## src/rtl/grizzly_ctrl_pkg.sv

```systemverilog
// Shared types and constants for the run/single-step controller.
package grizzly_ctrl_pkg;

  // Controller states; Advance is high in every state except IDLE.
  typedef enum logic [1:0] {
    IDLE = 2'd0,
    STEP = 2'd1,
    RUN  = 2'd2
  } state_e;

  // One instruction cycle is PHASES Cin cycles; PHASE_LAST is the boundary phase.
  localparam int         PHASES     = 3;
  localparam logic [1:0] PHASE_LAST = 2'(PHASES - 1);

endpackage

```

## src/rtl/btn_debounce.sv

```systemverilog
// Raw button conditioner: 2-FF synchronizer, stability counter and a
// one-cycle pulse on each accepted press (debounced 0->1). Releases are
// accepted silently.
module btn_debounce #(
  parameter int DEBOUNCE_CYCLES = 16
) (
  input  logic Cin,
  input  logic Reset,
  input  logic Btn_In,
  output logic Level,
  output logic Press
);

  localparam int             CW       = $clog2(DEBOUNCE_CYCLES);
  localparam logic [CW-1:0]  CNT_LAST = CW'(DEBOUNCE_CYCLES - 1);

  logic          sync_1;
  logic          sync_2;
  logic [CW-1:0] stable_cnt;
  logic          level_d;

  // Synchronize, count consecutive mismatching samples, and register the press edge.
  // NOTE: every flop here is reset, including the synchronizer pair, so the
  // debounced level starts known-low and no spurious press fires after reset.
  always_ff @(posedge Cin or posedge Reset) begin
    if (Reset) begin
      sync_1     <= 1'b0;
      sync_2     <= 1'b0;
      stable_cnt <= '0;
      Level      <= 1'b0;
      level_d    <= 1'b0;
      Press      <= 1'b0;
    end else begin
      // NOTE: non-blocking assignments make sync_2 take the old sync_1, which
      // is what forms the two-stage synchronizer; blocking would collapse it.
      sync_1  <= Btn_In;
      sync_2  <= sync_1;
      level_d <= Level;
      Press   <= Level & ~level_d;
      if (sync_2 == Level) begin
        stable_cnt <= '0;
      end else if (stable_cnt == CNT_LAST) begin
        Level      <= sync_2;
        stable_cnt <= '0;
      end else begin
        stable_cnt <= stable_cnt + 1'b1;
      end
    end
  end

endmodule

```

## src/rtl/run_step_ctrl.sv

```systemverilog
// Run/single-step controller driving the Advance input of the three-phase
// clock generator. Advance is only ever dropped at an instruction boundary
// (after the last phase) or by Reset, so the phase generator always sees
// whole 3-cycle instruction cycles.
module run_step_ctrl
  import grizzly_ctrl_pkg::*;
#(
  parameter int DEBOUNCE_CYCLES = 16,
  parameter int CNT_W           = 16
) (
  input  logic             Cin,
  input  logic             Reset,
  input  logic             Run_Btn,
  input  logic             Step_Btn,
  input  logic             Halt_Req,
  output logic             Advance,
  output logic             Running,
  output logic [1:0]       Phase_Idx,
  output logic [CNT_W-1:0] Cycle_Count
);

  logic   run_press;
  logic   step_press;
  logic   run_level_unused;
  logic   step_level_unused;

  state_e     state;
  state_e     state_n;
  logic [1:0] phase_n;
  logic       stop_pending;
  logic       stop_n;
  logic       count_inc;
  logic       stop_req;

  btn_debounce #(.DEBOUNCE_CYCLES(DEBOUNCE_CYCLES)) u_run_btn (
    .Cin    (Cin),
    .Reset  (Reset),
    .Btn_In (Run_Btn),
    .Level  (run_level_unused),
    .Press  (run_press)
  );

  btn_debounce #(.DEBOUNCE_CYCLES(DEBOUNCE_CYCLES)) u_step_btn (
    .Cin    (Cin),
    .Reset  (Reset),
    .Btn_In (Step_Btn),
    .Level  (step_level_unused),
    .Press  (step_press)
  );

  // A stop can be requested by the run button or the datapath in any RUN cycle.
  assign stop_req = run_press | Halt_Req;

  // Next-state, next-phase and stop/count decisions.
  // NOTE: every output of this block gets a default first so no path leaves
  // a signal unassigned and no latch is inferred.
  always_comb begin
    state_n   = state;
    phase_n   = Phase_Idx;
    stop_n    = stop_pending;
    count_inc = 1'b0;
    unique case (state)
      IDLE: begin
        // Halt_Req is deliberately ignored here so stepping past a HLT works;
        // run wins over a simultaneous step, which is dropped.
        phase_n = 2'd0;
        if (run_press) begin
          state_n = RUN;
        end else if (step_press) begin
          state_n = STEP;
        end
      end
      STEP: begin
        // Presses during a step are dropped, not queued.
        if (Phase_Idx == PHASE_LAST) begin
          count_inc = 1'b1;
          state_n   = IDLE;
          phase_n   = 2'd0;
        end else begin
          phase_n = Phase_Idx + 1'b1;
        end
      end
      RUN: begin
        if (Phase_Idx == PHASE_LAST) begin
          count_inc = 1'b1;
          phase_n   = 2'd0;
          // A request arriving on the boundary cycle itself still stops here.
          if (stop_pending || stop_req) begin
            state_n = IDLE;
            stop_n  = 1'b0;
          end
        end else begin
          phase_n = Phase_Idx + 1'b1;
          stop_n  = stop_pending | stop_req;
        end
      end
      default: begin
        state_n = IDLE;
        phase_n = 2'd0;
        stop_n  = 1'b0;
      end
    endcase
  end

  // State, phase and counter registers; outputs are registered from next-state.
  always_ff @(posedge Cin or posedge Reset) begin
    if (Reset) begin
      state        <= IDLE;
      Phase_Idx    <= 2'd0;
      stop_pending <= 1'b0;
      Cycle_Count  <= '0;
      Advance      <= 1'b0;
      Running      <= 1'b0;
    end else begin
      state        <= state_n;
      Phase_Idx    <= phase_n;
      stop_pending <= stop_n;
      Advance      <= (state_n != IDLE);
      Running      <= (state_n == RUN);
      if (count_inc) begin
        Cycle_Count <= Cycle_Count + 1'b1;
      end
    end
  end

endmodule

```

## config.mk

```make
export PLATFORM = ihp-sg13g2
export DESIGN_NAME = run_step_ctrl
export DESIGN_NICKNAME = d
export VERILOG_FILES = /design/src/rtl/grizzly_ctrl_pkg.sv /design/src/rtl/btn_debounce.sv /design/src/rtl/run_step_ctrl.sv
export SDC_FILE = /design/constraint.sdc
export NUM_CORES = 1
export LEC_CHECK = 0
export BUFFER_PORTS_ARGS = -buffer_cell sg13g2_buf_2
export CAP_MARGIN = 10
export CELL_PAD_IN_SITES_DETAIL_PLACEMENT = 1
export CELL_PAD_IN_SITES_GLOBAL_PLACEMENT = 1
export CORE_AREA = 20 20 100 103
export CTS_BUF_LIST = sg13g2_buf_8
export DETAILED_ROUTE_END_ITERATION = 6
export DIE_AREA = 0 0 120 123
export MAX_ROUTING_LAYER = Metal4
export PLACE_DENSITY_LB_ADDON = 0.1
export SLEW_MARGIN = 20
export SYNTH_ARGS = -nofsm -noshare
export SYNTH_HDL_FRONTEND = slang
export SYNTH_SLANG_ARGS = --single-unit
```

## constraint.sdc

```tcl
create_clock -name Cin -period 1.5 [get_ports Cin]
set_clock_uncertainty 0.05 [all_clocks]
set_input_delay 0.45 -clock Cin [delete_from_list [all_inputs] [get_ports Cin]]
set_output_delay 0.45 -clock Cin [all_outputs]
set_load 0.005 [all_outputs]
```

## ihp-sg13g2_excerpts/config.mk

```make
# From ihp-sg13g2/config.mk (excerpt)
# The design's config.mk overrides what is set with ?=.
export DONT_USE_CELLS += \
sg13g2_lgcp_1 \
sg13g2_sighold \
sg13g2_slgcp_1 \
sg13g2_dfrbp_2
export CORE_MARGIN ?= 17.5
export PLACE_DENSITY ?= 0.65
export MIN_ROUTING_LAYER    ?= Metal2
export MAX_ROUTING_LAYER    ?= Metal5
```

## ihp-sg13g2_excerpts/tech.lef

```lef
# From ihp-sg13g2/lef/sg13g2_tech.lef (excerpt)
LAYER Metal2
  TYPE ROUTING ;
  DIRECTION VERTICAL ;
  PITCH 0.48 ;
  WIDTH 0.20 ;
END Metal2
LAYER Metal3
  TYPE ROUTING ;
  DIRECTION HORIZONTAL ;
  PITCH 0.42 ;
  WIDTH 0.20 ;
END Metal3
LAYER Metal4
  TYPE ROUTING ;
  DIRECTION VERTICAL ;
  PITCH 0.48 ;
  WIDTH 0.20 ;
END Metal4
LAYER Metal5
  TYPE ROUTING ;
  DIRECTION HORIZONTAL ;
  PITCH 0.42 ;
  WIDTH 0.20 ;
END Metal5
# From ihp-sg13g2/lef/sg13g2_stdcell.lef (excerpt)
SITE CoreSite
  CLASS CORE ;
  SIZE 0.48 BY 3.78 ;
END CoreSite
```

## ihp-sg13g2_excerpts/setRC.tcl

```tcl
# From ihp-sg13g2/setRC.tcl (excerpt)
# Resistance in kohm and capacitance in pF, per um of wire. Final timing uses extracted values instead.
set_layer_rc -layer Metal2 -resistance 2.53519E-03 -capacitance 1.69121E-04
set_layer_rc -layer Metal3 -resistance 1.54329E-03 -capacitance 1.82832E-04
set_layer_rc -layer Metal4 -resistance 6.31424E-04 -capacitance 1.66454E-04
set_layer_rc -layer Metal5 -resistance 6.84051E-04 -capacitance 8.57431E-05
set_wire_rc -signal -resistance 2.07259E-03 -capacitance 1.73072E-04
set_wire_rc -clock -resistance 2.48603E-03 -capacitance 1.44812E-04
```

## ihp-sg13g2_excerpts/cells.lib

```liberty
/* Parts of the Liberty data used for synthesis and timing (excerpt, values as in the source). It
   holds, for a selection of cell families, the type with the most instances after synthesis of run
   1. Some cells of the worst setup path after layout of run 1 are included. Some of that path's
   arcs have their delay table, with only the index points near the path's slews and loads. Of an
   arc's conditions, only those that set its delay on the path are kept. Further tables are
   examples, with their first few index points only. Other cells, attributes and tables are omitted.
   */
/* ihp-sg13g2/lib/sg13g2_stdcell_typ_1p20V_25C.lib */
library (sg13g2_stdcell_typ_1p20V_25C) {
  delay_model : table_lookup;
  capacitive_load_unit (1,pf);
  leakage_power_unit : "1pW";
  time_unit : "1ns";
  voltage_unit : "1V";
  input_threshold_pct_fall : 50;
  input_threshold_pct_rise : 50;
  nom_temperature : 25;
  nom_voltage : 1.2;
  output_threshold_pct_fall : 50;
  output_threshold_pct_rise : 50;
  slew_lower_threshold_pct_fall : 20;
  slew_lower_threshold_pct_rise : 20;
  slew_upper_threshold_pct_fall : 80;
  slew_upper_threshold_pct_rise : 80;
  operating_conditions (sg13g2_stdcell_typ_1p20V_25C) {
    process : 1;
    temperature : 25;
    voltage : 1.2;
  }
  power_lut_template (POWER_7x7ds1) {
    variable_1 : input_transition_time;
    variable_2 : total_output_net_capacitance;
  }
  lu_table_template (TIMING_DELAY_7x7ds1) {
    variable_1 : input_net_transition;
    variable_2 : total_output_net_capacitance;
  }
  power_lut_template (passive_POWER_7x1ds1) {
    variable_1 : input_transition_time;
  }
  cell (sg13g2_dfrbpq_1) {
    area : 48.9888;
    cell_leakage_power : 510.516;
    pin (Q) {
      direction : "output";
      function : "IQ";
      max_capacitance : 0.3;
      timing () {
        related_pin : "CLK";
        timing_sense : non_unate;
        timing_type : rising_edge;
        cell_rise (TIMING_DELAY_7x7ds1) {
          index_1 ("0.0186, 0.0966, 0.174");
          index_2 ("0.001, 0.0234, 0.039, 0.0648");
          values ( \
            "0.156312, 0.221556, 0.264872, 0.336742", \
            "0.193883, 0.259702, 0.303134, 0.374646", \
            "0.219552, 0.28525, 0.328671, 0.400172" \
          );
        }
      }
    }
    pin (CLK) {
      direction : "input";
      capacitance : 0.00276968;
      internal_power () {
        rise_power (passive_POWER_7x1ds1) {
          index_1 ("0.0186, 0.0966");
          values ( \
            "0.0110468, 0.0106605" \
          );
        }
      }
    }
    pin (D) {
      direction : "input";
      capacitance : 0.00141962;
    }
    pin (RESET_B) {
      direction : "input";
      capacitance : 0.00508666;
    }
    ff (IQ,IQN) {
      clear : "RESET_B'";
      clocked_on : "CLK";
      next_state : "D";
    }
  }
  cell (sg13g2_nand4_1) {
    area : 10.8864;
    pin (Y) {
      direction : "output";
      function : "!(A*B*C*D)";
      max_capacitance : 0.3;
      timing () {
        related_pin : "A";
        timing_sense : negative_unate;
        timing_type : combinational;
        cell_fall (TIMING_DELAY_7x7ds1) {
          index_1 ("0.0186, 0.0966, 0.174, 0.3294");
          index_2 ("0.001, 0.0234");
          values ( \
            "0.0571422, 0.23621", \
            "0.0832838, 0.269501", \
            "0.101703, 0.302745", \
            "0.128065, 0.362824" \
          );
        }
      }
    }
    pin (A) {
      direction : "input";
      capacitance : 0.00287103;
    }
    pin (B) {
      direction : "input";
      capacitance : 0.00301034;
    }
    pin (C) {
      direction : "input";
      capacitance : 0.00302907;
    }
    pin (D) {
      direction : "input";
      capacitance : 0.00299934;
    }
  }
  cell (sg13g2_nor2_1) {
    area : 7.2576;
    cell_leakage_power : 82.9235;
    pin (Y) {
      direction : "output";
      function : "!(A+B)";
      max_capacitance : 0.3;
    }
    pin (A) {
      direction : "input";
      capacitance : 0.00304068;
    }
    pin (B) {
      direction : "input";
      capacitance : 0.00291906;
    }
  }
  cell (sg13g2_nor4_2) {
    area : 21.7728;
    pin (Y) {
      direction : "output";
      function : "!(A+B+C+D)";
      max_capacitance : 0.6;
      timing () {
        related_pin : "B";
        timing_sense : negative_unate;
        timing_type : combinational;
        cell_rise (TIMING_DELAY_7x7ds1) {
          index_1 ("0.0966, 0.174");
          index_2 ("0.001, 0.0468");
          values ( \
            "0.131772, 0.407908", \
            "0.148284, 0.429142" \
          );
        }
      }
    }
    pin (A) {
      direction : "input";
      capacitance : 0.00575888;
    }
    pin (B) {
      direction : "input";
      capacitance : 0.00571716;
    }
    pin (C) {
      direction : "input";
      capacitance : 0.00567206;
    }
    pin (D) {
      direction : "input";
      capacitance : 0.00553397;
    }
  }
  cell (sg13g2_xnor2_1) {
    area : 14.5152;
    cell_leakage_power : 194.767;
    pin (Y) {
      direction : "output";
      function : "!(A^B)";
      max_capacitance : 0.3;
      timing () {
        related_pin : "B";
        timing_sense : positive_unate;
        timing_type : combinational;
        when : "A";
        cell_fall (TIMING_DELAY_7x7ds1) {
          index_1 ("0.0186, 0.0966, 0.174, 0.3294");
          index_2 ("0.001, 0.0234");
          values ( \
            "0.0719399, 0.16319", \
            "0.103958, 0.197621", \
            "0.124748, 0.219568", \
            "0.154555, 0.252014" \
          );
        }
      }
      internal_power () {
        related_pin : "B";
        rise_power (POWER_7x7ds1) {
          index_1 ("0.0186, 0.0966");
          index_2 ("0.001, 0.0234");
          values ( \
            "0.00795466, 0.0079216", \
            "0.00761747, 0.00777512" \
          );
        }
      }
    }
    pin (A) {
      direction : "input";
      capacitance : 0.00562179;
    }
    pin (B) {
      direction : "input";
      capacitance : 0.00508831;
    }
  }
}
```

Use of the excerpt's cells after synthesis of run 1
- instances and area (cell type ; count ; area (µm²)):
    dfrbpq_1 ; 40 ; 1959.6
    nor2_1 ; 16 ; 116.1
    xnor2_1 ; 14 ; 203.2
    nand4_1 ; 5 ; 54.4
    nor4_2 ; 1 ; 21.8
    types not in the excerpt (16) ; 53 ; 540.7
    all cells ; 129 ; 2895.7

Cell delays on the worst setup path of the routed design of run 1
Extracted parasitics: loads include the wires, and delays are computed at the effective capacitance, not at the whole load.
- path type: register to register
- clock arrival at the launching flip-flop: 0.1676 ns
- arc by arc (cell type ; arc ; transitions ; wire delay to the input (ns) ; input transition (ns) ; fanout ; output load (pF) ; arc delay (ns)):
    dfrbpq_1 ; CLK to Q ; rise to rise ; 0.0000 ; 0.0253 ; 5 ; 0.0239 ; 0.2260
    nand4_1 ; A to Y ; rise to fall ; 0.0003 ; 0.1029 ; 2 ; 0.0118 ; 0.1755
    nor4_2 ; B to Y ; fall to rise ; 0.0001 ; 0.1658 ; 8 ; 0.0396 ; 0.3826
    nand4_1 ; D to Y ; rise to fall ; 0.0009 ; 0.3810 ; 1 ; 0.0071 ; 0.2145
    xnor2_1 ; B to Y ; fall to fall ; 0.0001 ; 0.1334 ; 1 ; 0.0041 ; 0.1267
- data arrival time: 1.2942 ns
- data required time: 1.4972 ns
- setup slack: 0.2029 ns

==> results of run 1 <==
-- power breakdown --
group	total (mW)	internal, mW	switching, mW
Sequential	1.63	1.57	0.0597
Clock	0.698	0.439	0.259
Combinational	0.175	0.0887	0.0859
Total	2.50	2.10	0.404
-- cells in the mapped netlist, types with 2 or more instances --
library cell  instances
dfrbpq_1             40
nor2b_1               2
nand4_1               5
xnor2_1              14
mux2_1                2
nor2_1               16
nand2_1               8
xor2_1               11
nand3_1               6
inv_1                 7
nor3_1                7
and2_1                2
-- critical path: cells and delay by family (launching register included) --
family	cells	cell delay, ns
AND/OR/NAND/NOR	3	0.77
flip-flops	1	0.23
XOR/XNOR	1	0.13
-- area by class of cell --
class / instances / area (um^2) / area share, %
clock buffer: 9 / 212 / 6.23
inverter: 7 / 38.1 / 1.12
multi-input combinational: 82 / 898 / 26.3
sequential: 40 / 1960 / 57.5
timing repair buffer: 33 / 301 / 8.83
-- state kept, by name, summed over array words and instances, names as in the netlist, 2 cells and up --
signal and count:
Phase_Idx 2, u_run_btn.stable_cnt 4, u_step_btn.stable_cnt 4, Cycle_Count 16
-- through the flow --
stage          std cells  cell area [um^2]  hold WS (ns)
2_1_floorplan        129              2900         0.134
3_3_place_gp         162              3200         0.135
3_5_place_dp         162              3200         0.136
4_1_cts              171              3410         0.144
5_1_grt              171              3410         0.150
6_report             171              3410         0.142
-- worst min-delay path by stage --
stage	start	end	cells past startpoint
floorplan	u_run_btn.sync_1$_DFF_PP0_	u_run_btn.sync_2$_DFF_PP0_	0
detailed placement	u_run_btn.sync_1$_DFF_PP0_	u_run_btn.sync_2$_DFF_PP0_	0
global placement	u_step_btn.sync_1$_DFF_PP0_	u_step_btn.sync_2$_DFF_PP0_	0
CTS	u_run_btn.sync_1$_DFF_PP0_	u_run_btn.sync_2$_DFF_PP0_	0
global route	u_run_btn.sync_1$_DFF_PP0_	u_run_btn.sync_2$_DFF_PP0_	0
finish	u_run_btn.sync_1$_DFF_PP0_	u_run_btn.sync_2$_DFF_PP0_	0
-- per-layer routing --
layer	routed length, um	vias up	track usage, %
Metal5	0	-	-
Metal4	10	0	0
Metal3	1800	2	6.66
Metal2	2520	431	12.0
Metal1	-	553	-
-- cell families (layout without fill, tap and decap cells) --
family,count (synthesis),in the layout,synth area share (%)
compound gates,4,4,1.50
xor+xnor,25,25,12.5
buf+inv,7,49,1.32
flops,40,40,67.7
mux,2,2,1.25
simple gates,51,51,15.7
-- cells in the final DEF, fill, tap and decap left out, drive strengths merged, types with 2 or more instances in the layout --
master	netlist	routed
buf	0	42
dfrbpq	40	40
nor2	16	16
xnor2	14	14
xor2	11	11
nand2	8	8
inv	7	7
nor3	7	7
nand3	6	6
nand4	5	5
and2	2	2
nor2b	2	2
mux2	2	2
==> flow_metrics.env, run 1 <==
export IMPL_ioPinCount=25
export IMPL_setup_viol=0
export IMPL_power_leakage_nw=187
export IMPL_yosys_area_top_type="dfrbpq_1"
export IMPL_crit_start="Cycle_Count[3]$_DFFE_PP0P_"
export IMPL_worst_slack_ns=0.203
export IMPL_hold_viol=0
export IMPL_cpPeakStageDelay_ns=0.38
export IMPL_die_w_um=120
export IMPL_status="finished clean"
export IMPL_synthCells=129
export IMPL_synth_top_area_share_pct=67.7
export IMPL_critPathSlowestCell="nor4_2"
export IMPL_drt_vias_per_instance=5.77
export IMPL_port_buffers=24
export IMPL_crit_path_cell_trace="nand4_1 -> nor4_2 -> nand4_1 -> xnor2_1"
export IMPL_nFillCells=387
export IMPL_ys_types=21
export IMPL_initial_core_util_pct=45.8
export IMPL_fin_crit_sh_pct=86.5
export IMPL_cts_max_level=3
export IMPL_fin_util_pct=53.9
export IMPL_taps=0
export IMPL_avgSynthCellArea_um2=22.4
export IMPL_grt_pass1_vias=1081
export IMPL_path_class="reg2reg"
export IMPL_antenna_found_initial=0
export IMPL_relSlewSlack_pct=84.8
export IMPL_synth_ff_type="dfrbpq_1"
export IMPL_worstPathRequired_ns=1.50
export IMPL_drc=0
export IMPL_wl_um=4340
export IMPL_crit_path_max_fanout=8
export IMPL_yosysSeqAreaShare_pct=67.7
export IMPL_r2r_end="Cycle_Count[11]$_DFFE_PP0P_"
export IMPL_antenna_left=0
export IMPL_clkSlewWorstSetupHoldPaths_ns=0.03
export IMPL_drv_fanout=0
export IMPL_clk_latency_ns=0.17
export IMPL_core_mm2=0.00633
export IMPL_cts_buffer_depth=2
export IMPL_drive_above_1_share_pct=21.6
export IMPL_fin_nets=178
export IMPL_dpl_hpwl_um=3300
export IMPL_ir_drop_mv=5.23
export IMPL_tightest_slew_ns=0.381
export IMPL_routabilityCongestion=0.582
export IMPL_grt_pass1_wl_um=6930
export IMPL_cts_root_buf="buf_8"
export IMPL_crit_path_frequent_cell="nand4_1"
export IMPL_endpoint="Cycle_Count[11]$_DFFE_PP0P_"
export IMPL_crit_arrival_ns=1.29
export IMPL_dr_total_vias=986
export IMPL_synth_nets=134
export IMPL_syn_cell_area_mm2=0.00290
export IMPL_cts_resized=0
export IMPL_maxSlewViolCount=0
export IMPL_rows=21
export IMPL_dr_pass1_iters=4
export IMPL_wl_per_cell_um=25.4
export IMPL_synth_seq_cells=40
export IMPL_clkSinkCount=40
export IMPL_cts_setup_buffers=0
export IMPL_period_needed_ns=1.30
export IMPL_die_height_um=123
export IMPL_grt_start_max_net_pins=9
export IMPL_first_iter_violations=24
export IMPL_grt_total_usage_pct=6.25
export IMPL_grt_overflow=0
export IMPL_setup_tns_ns=0
export IMPL_cts_tree="done"
export IMPL_rr_worst_depth=4
export IMPL_cts_made_buffers=9
export IMPL_hold_path_class="reg2reg"
export IMPL_critPathLaunchType="flop"
export IMPL_cts_hold_buf=0
export IMPL_diodes=0
export IMPL_yosys_top_cells_area="dfrbpq_1, xnor2_1, xor2_1"
export IMPL_die_area_mm2=0.0148
export IMPL_syn2layout_area_growth_pct=17.7
export IMPL_yosysWarnings=1
export IMPL_r2r_start="Cycle_Count[3]$_DFFE_PP0P_"
export IMPL_maxCapViolCount=0
export IMPL_dpl_worst_slack_ns=0.175
export IMPL_worst_r2r_setup_slack_ns=0.20
export IMPL_power_mw=2.50
export IMPL_rsz0062_at_grt="false"
export IMPL_max_freq_mhz=771
export IMPL_worst_setup_path_end_kind="flop"
export IMPL_powerDensity_mw_per_mm2=734
No activity file was read; power rests on OpenSTA's default activity.
==> inputs of run 2 (changes only) <==
Settings changed: ABC_AREA from default to 1, CORE_AREA 20 20 100 103 to 20 20 102 105, DIE_AREA 0 0 120 123 to 0 0 122 125, SYNTH_HIERARCHICAL from default to 1.
==> run 2 against run 1 <==
Net effect: final area grew 3.4%; sequential power grew 4%; synthesized cell count is 22% higher; cell count rose by 15%; sequential share of layout area down 1.9 points; critical path type unchanged; register-to-register slack got worse by 0.13 ns; largest cell class unchanged; worst setup slack worse by 0.13 ns; via count up 11%; die area is 3.3% higher; clock power is essentially flat; non-clock buffer count fell by 2.
==> flow_metrics.env, run 2 <==
export IMPL_port_buffers=24
export IMPL_crit_path_cell_trace="inv_4 -> nor3_2 -> nand3_1 -> nor3_2 -> nand3_1 -> nor2_1 -> nand3_1 -> nand2_1 -> nand2_1"
export IMPL_avgSynthCellArea_um2=19.4
export IMPL_cts_made_buffers=9
export IMPL_die_w_um=122
export IMPL_hold_path_depth=0
export IMPL_reg_largest_list="Cycle_Count: 16 flops, u_run_btn/stable_cnt: 4 flops, u_step_btn/stable_cnt: 4 flops"
export IMPL_synth_most_common_cell="dfrbpq_1"
export IMPL_worstPathRequired_ns=1.50
export IMPL_final_cell_mix="dfrbpq_1, buf_2, nand2_1, inv_1, nand3_1"
export IMPL_cts_max_level=3
export IMPL_syn2layout_area_growth_pct=15.9
export IMPL_synth_top_area_share_pct=64.4
export IMPL_place_inst=186
export IMPL_ys_types=21
export IMPL_syn_cell_area_mm2=0.00304
export IMPL_drt_vias_per_instance=5.58
export IMPL_first_iter_violations=21
export IMPL_critPathSlowestCell="dfrbpq_1"
export IMPL_yosys_top_cells_area="dfrbpq_1, nand2_1, nor3_2"
export IMPL_antenna_left=0
export IMPL_grt_total_usage_pct=6.13
export IMPL_rows=21
export IMPL_maxSlewViolCount=0
export IMPL_max_freq_mhz=700
export IMPL_taps=0
export IMPL_drv_fanout=0
export IMPL_cts_root_buf="buf_8"
export IMPL_pwr_share_comb_pct=9.7
export IMPL_yosysSeqAreaShare_pct=64.4
export IMPL_drive_above_1_share_pct=29.9
export IMPL_synth_seq_cells=40
export IMPL_cts_buffer_depth=2
export IMPL_cts_hold_buf=0
export IMPL_ir_drop_mv=4.51
export IMPL_crit_path_max_fanout=4
export IMPL_hold_path_class="reg2reg"
export IMPL_fin_nets=204
export IMPL_pwr_share_clk_pct=26.4
export IMPL_antenna_found_initial=0
export IMPL_seqPwrFrac_pct=63.9
export IMPL_path_class="reg2reg"
export IMPL_crit_path_frequent_cell="nand3_1"
export IMPL_drc=0
export IMPL_diodes=0
export IMPL_dr_pass1_iters=4
export IMPL_tightest_slew_ns=0.220
export IMPL_ioPinCount=25
export IMPL_powerDensity_mw_per_mm2=752
export IMPL_wl_per_cell_um=23.4
export IMPL_hold_viol=0
export IMPL_synthCells=157
export IMPL_crit_arrival_ns=1.43
export IMPL_power_mw=2.65
export IMPL_nFillCells=419
export IMPL_relSlewSlack_pct=91.2
export IMPL_core_mm2=0.00648
export IMPL_worst_setup_path_end_kind="flop"
export IMPL_clkSinkCount=40
export IMPL_rr_worst_depth=9
export IMPL_clkSlewWorstSetupHoldPaths_ns=0.03
export IMPL_die_area_mm2=0.0153
export IMPL_initial_core_util_pct=46.9
export IMPL_cpPeakStageDelay_ns=0.23
export IMPL_dpl_hpwl_um=3610
export IMPL_crit_buf_inv=1
export IMPL_crit_family="simple AND/OR/NAND/NOR gates"
export IMPL_fin_area_mm2=0.00353
export IMPL_p_switching_mw=0.472
export IMPL_synth_common_cells="dfrbpq_1, inv_1, nand2_1"
export IMPL_grt_pass1_vias=1185
export IMPL_setup_tns_ns=0
export IMPL_largest_reg_flops=16
export IMPL_grt_start_max_net_pins=9
export IMPL_grt_pass1_wl_um=7320
export IMPL_clk_latency_ns=0.17
export IMPL_yosysWarnings=5
export IMPL_power_leakage_nw=186
export IMPL_cts_tree="done"
export IMPL_period_needed_ns=1.43
export IMPL_fin_cells=197
export IMPL_routabilityCongestion=0.585
export IMPL_grt_overflow=0
export IMPL_synth_ff_type="dfrbpq_1"
export IMPL_final_common_cell="dfrbpq_1"
export IMPL_synth_nets=162
export IMPL_worst_r2r_setup_slack_ns=0.07
export IMPL_critPathLaunchType="flop"
export IMPL_dr_total_vias=1099
export IMPL_yosys_area_top_type="dfrbpq_1"
export IMPL_die_height_um=125
export IMPL_top_register="Cycle_Count"
export IMPL_rsz0062_at_grt="true"
export IMPL_setup_viol=0
export IMPL_swShare_pct=17.8
export IMPL_wl_um=4620
export IMPL_path_depth=9
export IMPL_dpl_cell_area_mm2=0.00329
export IMPL_status="finished clean"
export IMPL_maxCapViolCount=0
export IMPL_fin_crit_sh_pct=95.2
export IMPL_intPower_mw=2.18
-- run 2: changes by cell type after synthesis, moves of 4 or more --
cell	delta
nor3_1	-4
nand2_1	+11
nor2_1	-6
nand2_2	+7
nand3_1	+5
inv_1	+12
xor2_1	-5
inv_2	+6
nor3_2	+7
xnor2_1	-7
nor2b_1	+5
-- run 2: worst paths after layout --
| path | endpoint | start |
|---|---|---|
| max in group asynchronous | Cycle_Count[12]$_DFFE_PP0P_ | Reset |
| worst max-delay path | Cycle_Count[15]$_DFFE_PP0P_ | Cycle_Count[3]$_DFFE_PP0P_ |
| worst max register to register | Cycle_Count[15]$_DFFE_PP0P_ | Cycle_Count[3]$_DFFE_PP0P_ |
| worst min register to register | u_run_btn/sync_2$_DFF_PP0_ | u_run_btn/sync_1$_DFF_PP0_ |
| min in group asynchronous | u_run_btn/Press$_DFF_PP0_ | Reset |
| worst min-delay path | u_run_btn/sync_2$_DFF_PP0_ | u_run_btn/sync_1$_DFF_PP0_ |
-- run 2: cell families (layout without fill, tap and decap cells) --
| group | after synthesis | after routing | synth area share (%) |
|---|---|---|---|
| and+or+nand+nor | 72 | 72 | 22.3 |
| AOI/OAI and AO/OA | 5 | 5 | 1.49 |
| xor gates and xnor gates | 13 | 13 | 6.21 |
| buffers and inverters | 27 | 67 | 5.55 |
| DFF | 40 | 40 | 64.4 |
-- run 2: worst register-to-register path, stage by stage (launching register included) --
cell      delay, ns
dfrbpq_1       0.23
inv_4          0.04
nor3_2         0.14
nand3_1        0.15
nor3_2         0.16
nand3_1        0.19
nor2_1         0.13
nand3_1        0.10
nand2_1        0.07
nand2_1        0.04
-- run 2: layout make-up --
class | count | area [um^2] | area share (%)
multi-input combinational | 90 | 916 | 26.0
timing repair buffer | 31 | 269 | 7.62
sequential | 40 | 1960 | 55.6
inverter | 27 | 169 | 4.79
clock buffer | 9 | 212 | 6.02
-- run 2: repair_timing --
action                                  in CTS  in global routing
resized for setup                            0                  1
endpoints found under the setup margin       0                  4
setup buffers                                0                  2
endpoints found under the hold margin        0                  0
-- run 2: power by group through the flow --
stage          Clock (mW)  Sequential, mW  Combinational [mW]
6_report            0.700            1.69               0.256
5_1_grt             0.761            1.71               0.287
4_1_cts             0.717            1.70               0.266
3_5_place_dp            0            1.71               0.263
3_3_place_gp            0            1.70               0.256
2_1_floorplan           0            1.69               0.146
-- run 2: per-layer routing --
layer | vias to the layer above | track usage [%] | routed length (um)
Metal5 | - | - | 0
Metal4 | 0 | 0 | 7
Metal3 | 2 | 6.71 | 1900
Metal2 | 491 | 11.5 | 2710
Metal1 | 606 | - | -
-- run 2: through the flow --
step                      utilization [%]  hold slack [ns]  worst slack (ns)
after CTS                            54.1            0.155            0.0511
after detailed placement             50.9            0.150            0.0531
after floorplan                         -            0.134             0.261
after global routing                 54.4            0.158           -0.0429
final                                54.4            0.151            0.0721
after global placement               50.9            0.138             0.166
==> inputs of run 3 (changes only) <==
Settings changed: BUFFER_PORTS_ARGS -buffer_cell sg13g2_buf_2 to -buffer_cell sg13g2_buf_4.
==> run 3 against run 2 <==
Net effect: die area did not move; worst hold slack got worse by 0.0048 ns; critical path depth fell by 1; count of clock-buffer cells in the layout did not move; sequential share of layout area fell by 2.2 points; cell count rose by 1.0%; register-to-register slack improved by 0.02 ns; power rose by 2.0%; combinational power rose by 19%; critical endpoint unchanged.
==> flow_metrics.env, run 3 (same netlist as run 2, synthesis figures left out) <==
export IMPL_routabilityCongestion=0.585
export IMPL_crit_arrival_ns=1.41
export IMPL_cts_buffer_depth=2
export IMPL_worst_setup_path_end_kind="flop"
export IMPL_syn2layout_area_growth_pct=20.8
export IMPL_die_area_mm2=0.0153
export IMPL_dr_wl_metal3_um=1950
export IMPL_dpl_hpwl_um=3650
export IMPL_wl_per_cell_um=23.2
export IMPL_dr_pass1_iters=4
export IMPL_powerDensity_mw_per_mm2=736
export IMPL_fin_cells=199
export IMPL_antenna_left=0
export IMPL_dr_wl_metal4_um=0
export IMPL_cts_root_buf="buf_8"
export IMPL_crit_path_frequent_cell="nand3_1"
export IMPL_drt_vias_per_instance=5.60
export IMPL_rows=21
export IMPL_ir_drop_mv=23.1
export IMPL_relSlewSlack_pct=91.5
export IMPL_top_register="Cycle_Count"
export IMPL_die_height_um=125
export IMPL_place_inst=186
export IMPL_final_seq_area_mm2=0.00196
export IMPL_cpPeakStageDelay_ns=0.23
export IMPL_drv_fanout=0
export IMPL_die_w_um=122
export IMPL_status="finished clean"
export IMPL_cts_max_level=3
export IMPL_cts_hold_buf=0
export IMPL_setup_viol=0
export IMPL_highest_layer="Metal3"
export IMPL_maxCapViolCount=0
export IMPL_critPathLaunchType="flop"
export IMPL_critPathSlowestCell="dfrbpq_1"
export IMPL_clkSlewWorstSetupHoldPaths_ns=0.03
export IMPL_clk_latency_ns=0.17
export IMPL_grt_overflow=0
export IMPL_cts_tree="done"
export IMPL_period_needed_ns=1.41
export IMPL_wl_metal2_um=2670
export IMPL_worstPathRequired_ns=1.50
export IMPL_dr_total_vias=1115
export IMPL_hold_viol=0
export IMPL_fin_crit_sh_pct=93.9
export IMPL_clkSinkCount=40
export IMPL_reg_largest_list="Cycle_Count: 16 flops, u_run_btn/stable_cnt: 4 flops, u_step_btn/stable_cnt: 4 flops"
export IMPL_largest_reg_flops=16
export IMPL_drc=0
export IMPL_fin_nets=206
export IMPL_antenna_found_initial=0
export IMPL_core_mm2=0.00648
export IMPL_crit_buf_inv=0
export IMPL_wl_um=4610
export IMPL_tightest_slew_ns=0.213
export IMPL_port_buffers=24
export IMPL_grt_pass1_wl_um=7390
export IMPL_nFillCells=409
export IMPL_hold_path_class="reg2reg"
export IMPL_final_cell_mix="dfrbpq_1, buf_4, nand2_1, inv_1, nand3_1"
export IMPL_setup_tns_ns=0
export IMPL_crit_path_cell_trace="nand3_1 -> nor2_2 -> nand3_1 -> nor3_2 -> nand3_1 -> nor3_2 -> nand3_1 -> nand2_1"
export IMPL_grt_start_max_net_pins=9
export IMPL_diodes=0
export IMPL_cts_made_buffers=9
export IMPL_max_freq_mhz=710
export IMPL_ioPinCount=25
export IMPL_power_mw=2.70
export IMPL_grt_pass1_vias=1182
export IMPL_drive_above_1_share_pct=31.2
export IMPL_multi_input_area_um2=913
export IMPL_crit_family="simple AND/OR/NAND/NOR gates"
export IMPL_maxSlewViolCount=0
export IMPL_power_leakage_nw=179
export IMPL_path_class="reg2reg"
export IMPL_grt_total_usage_pct=6.28
export IMPL_initial_core_util_pct=46.9
export IMPL_final_common_cell="dfrbpq_1"
export IMPL_crit_path_max_fanout=5
export IMPL_first_iter_violations=43
export IMPL_taps=0
## run 3: cell count changes in the layout (fill, tap and decap cells not counted)
cell / change
buf_2: -22
buf_4: +24
nor2_1: +1
dfrbpq_2: +2
nor2_2: -1
dfrbpq_1: -2
## run 3: layout make-up
class	instances	area share [%]
inverters	27	4.59
flip-flops and latches	40	53.4
repair buffers	33	11.4
multi-input cells	90	24.8
clock buffers	9	5.78
## run 3: layer usage
metal | vias to the layer above | track usage, %
Metal5 | - | -
Metal4 | 0 | 0
Metal3 | 0 | 6.97
Metal2 | 508 | 11.7
Metal1 | 607 | -
## run 3: per-stage QoR
step	hold WS (ns)	util, %	instance area (um^2)	setup WS, ns
CTS	0.146	56.2	3640	0.0621
finish	0.146	56.7	3670	0.0914
global placement	0.139	52.9	3430	0.168
floorplan	0.134	-	3040	0.261
detailed placement	0.139	52.9	3430	0.0673
global route	0.149	56.7	3670	-0.00912
## run 3: worst reg2reg max path: stages, from the launching register on
cell,delay (ns)
dfrbpq_1,0.23
nand3_1,0.11
nor2_2,0.07
nand3_1,0.15
nor3_2,0.11
nand3_1,0.20
nor3_2,0.19
nand3_1,0.14
nand2_1,0.06
## run 3: final timing paths
check                                           startpoint                          end  slack (ns)  cells past startpoint
worst min-delay path            u_run_btn/sync_1$_DFF_PP0_   u_run_btn/sync_2$_DFF_PP0_        0.15                      0
worst max register to register  Cycle_Count[2]$_DFFE_PP0P_  Cycle_Count[15]$_DFFE_PP0P_        0.09                      8
min in group asynchronous                            Reset   u_step_btn/Press$_DFF_PP0_        0.53                      2
max in group asynchronous                            Reset   Cycle_Count[8]$_DFFE_PP0P_        0.58                      3
worst min register to register  u_run_btn/sync_1$_DFF_PP0_   u_run_btn/sync_2$_DFF_PP0_        0.15                      0
worst max-delay path            Cycle_Count[2]$_DFFE_PP0P_  Cycle_Count[15]$_DFFE_PP0P_        0.09                      8
## run 3: power breakdown
group          internal [mW]  switching [mW]  total, mW
Clock                  0.440           0.266      0.706
Combinational          0.166           0.138      0.304
Sequential              1.62          0.0784       1.69
Total                   2.22           0.482       2.70
## run 3: repair_timing
action                     4_1_cts  5_1_grt
setup buffers                    0        4
setup endpoints to repair        0        1
resized for setup                0        2
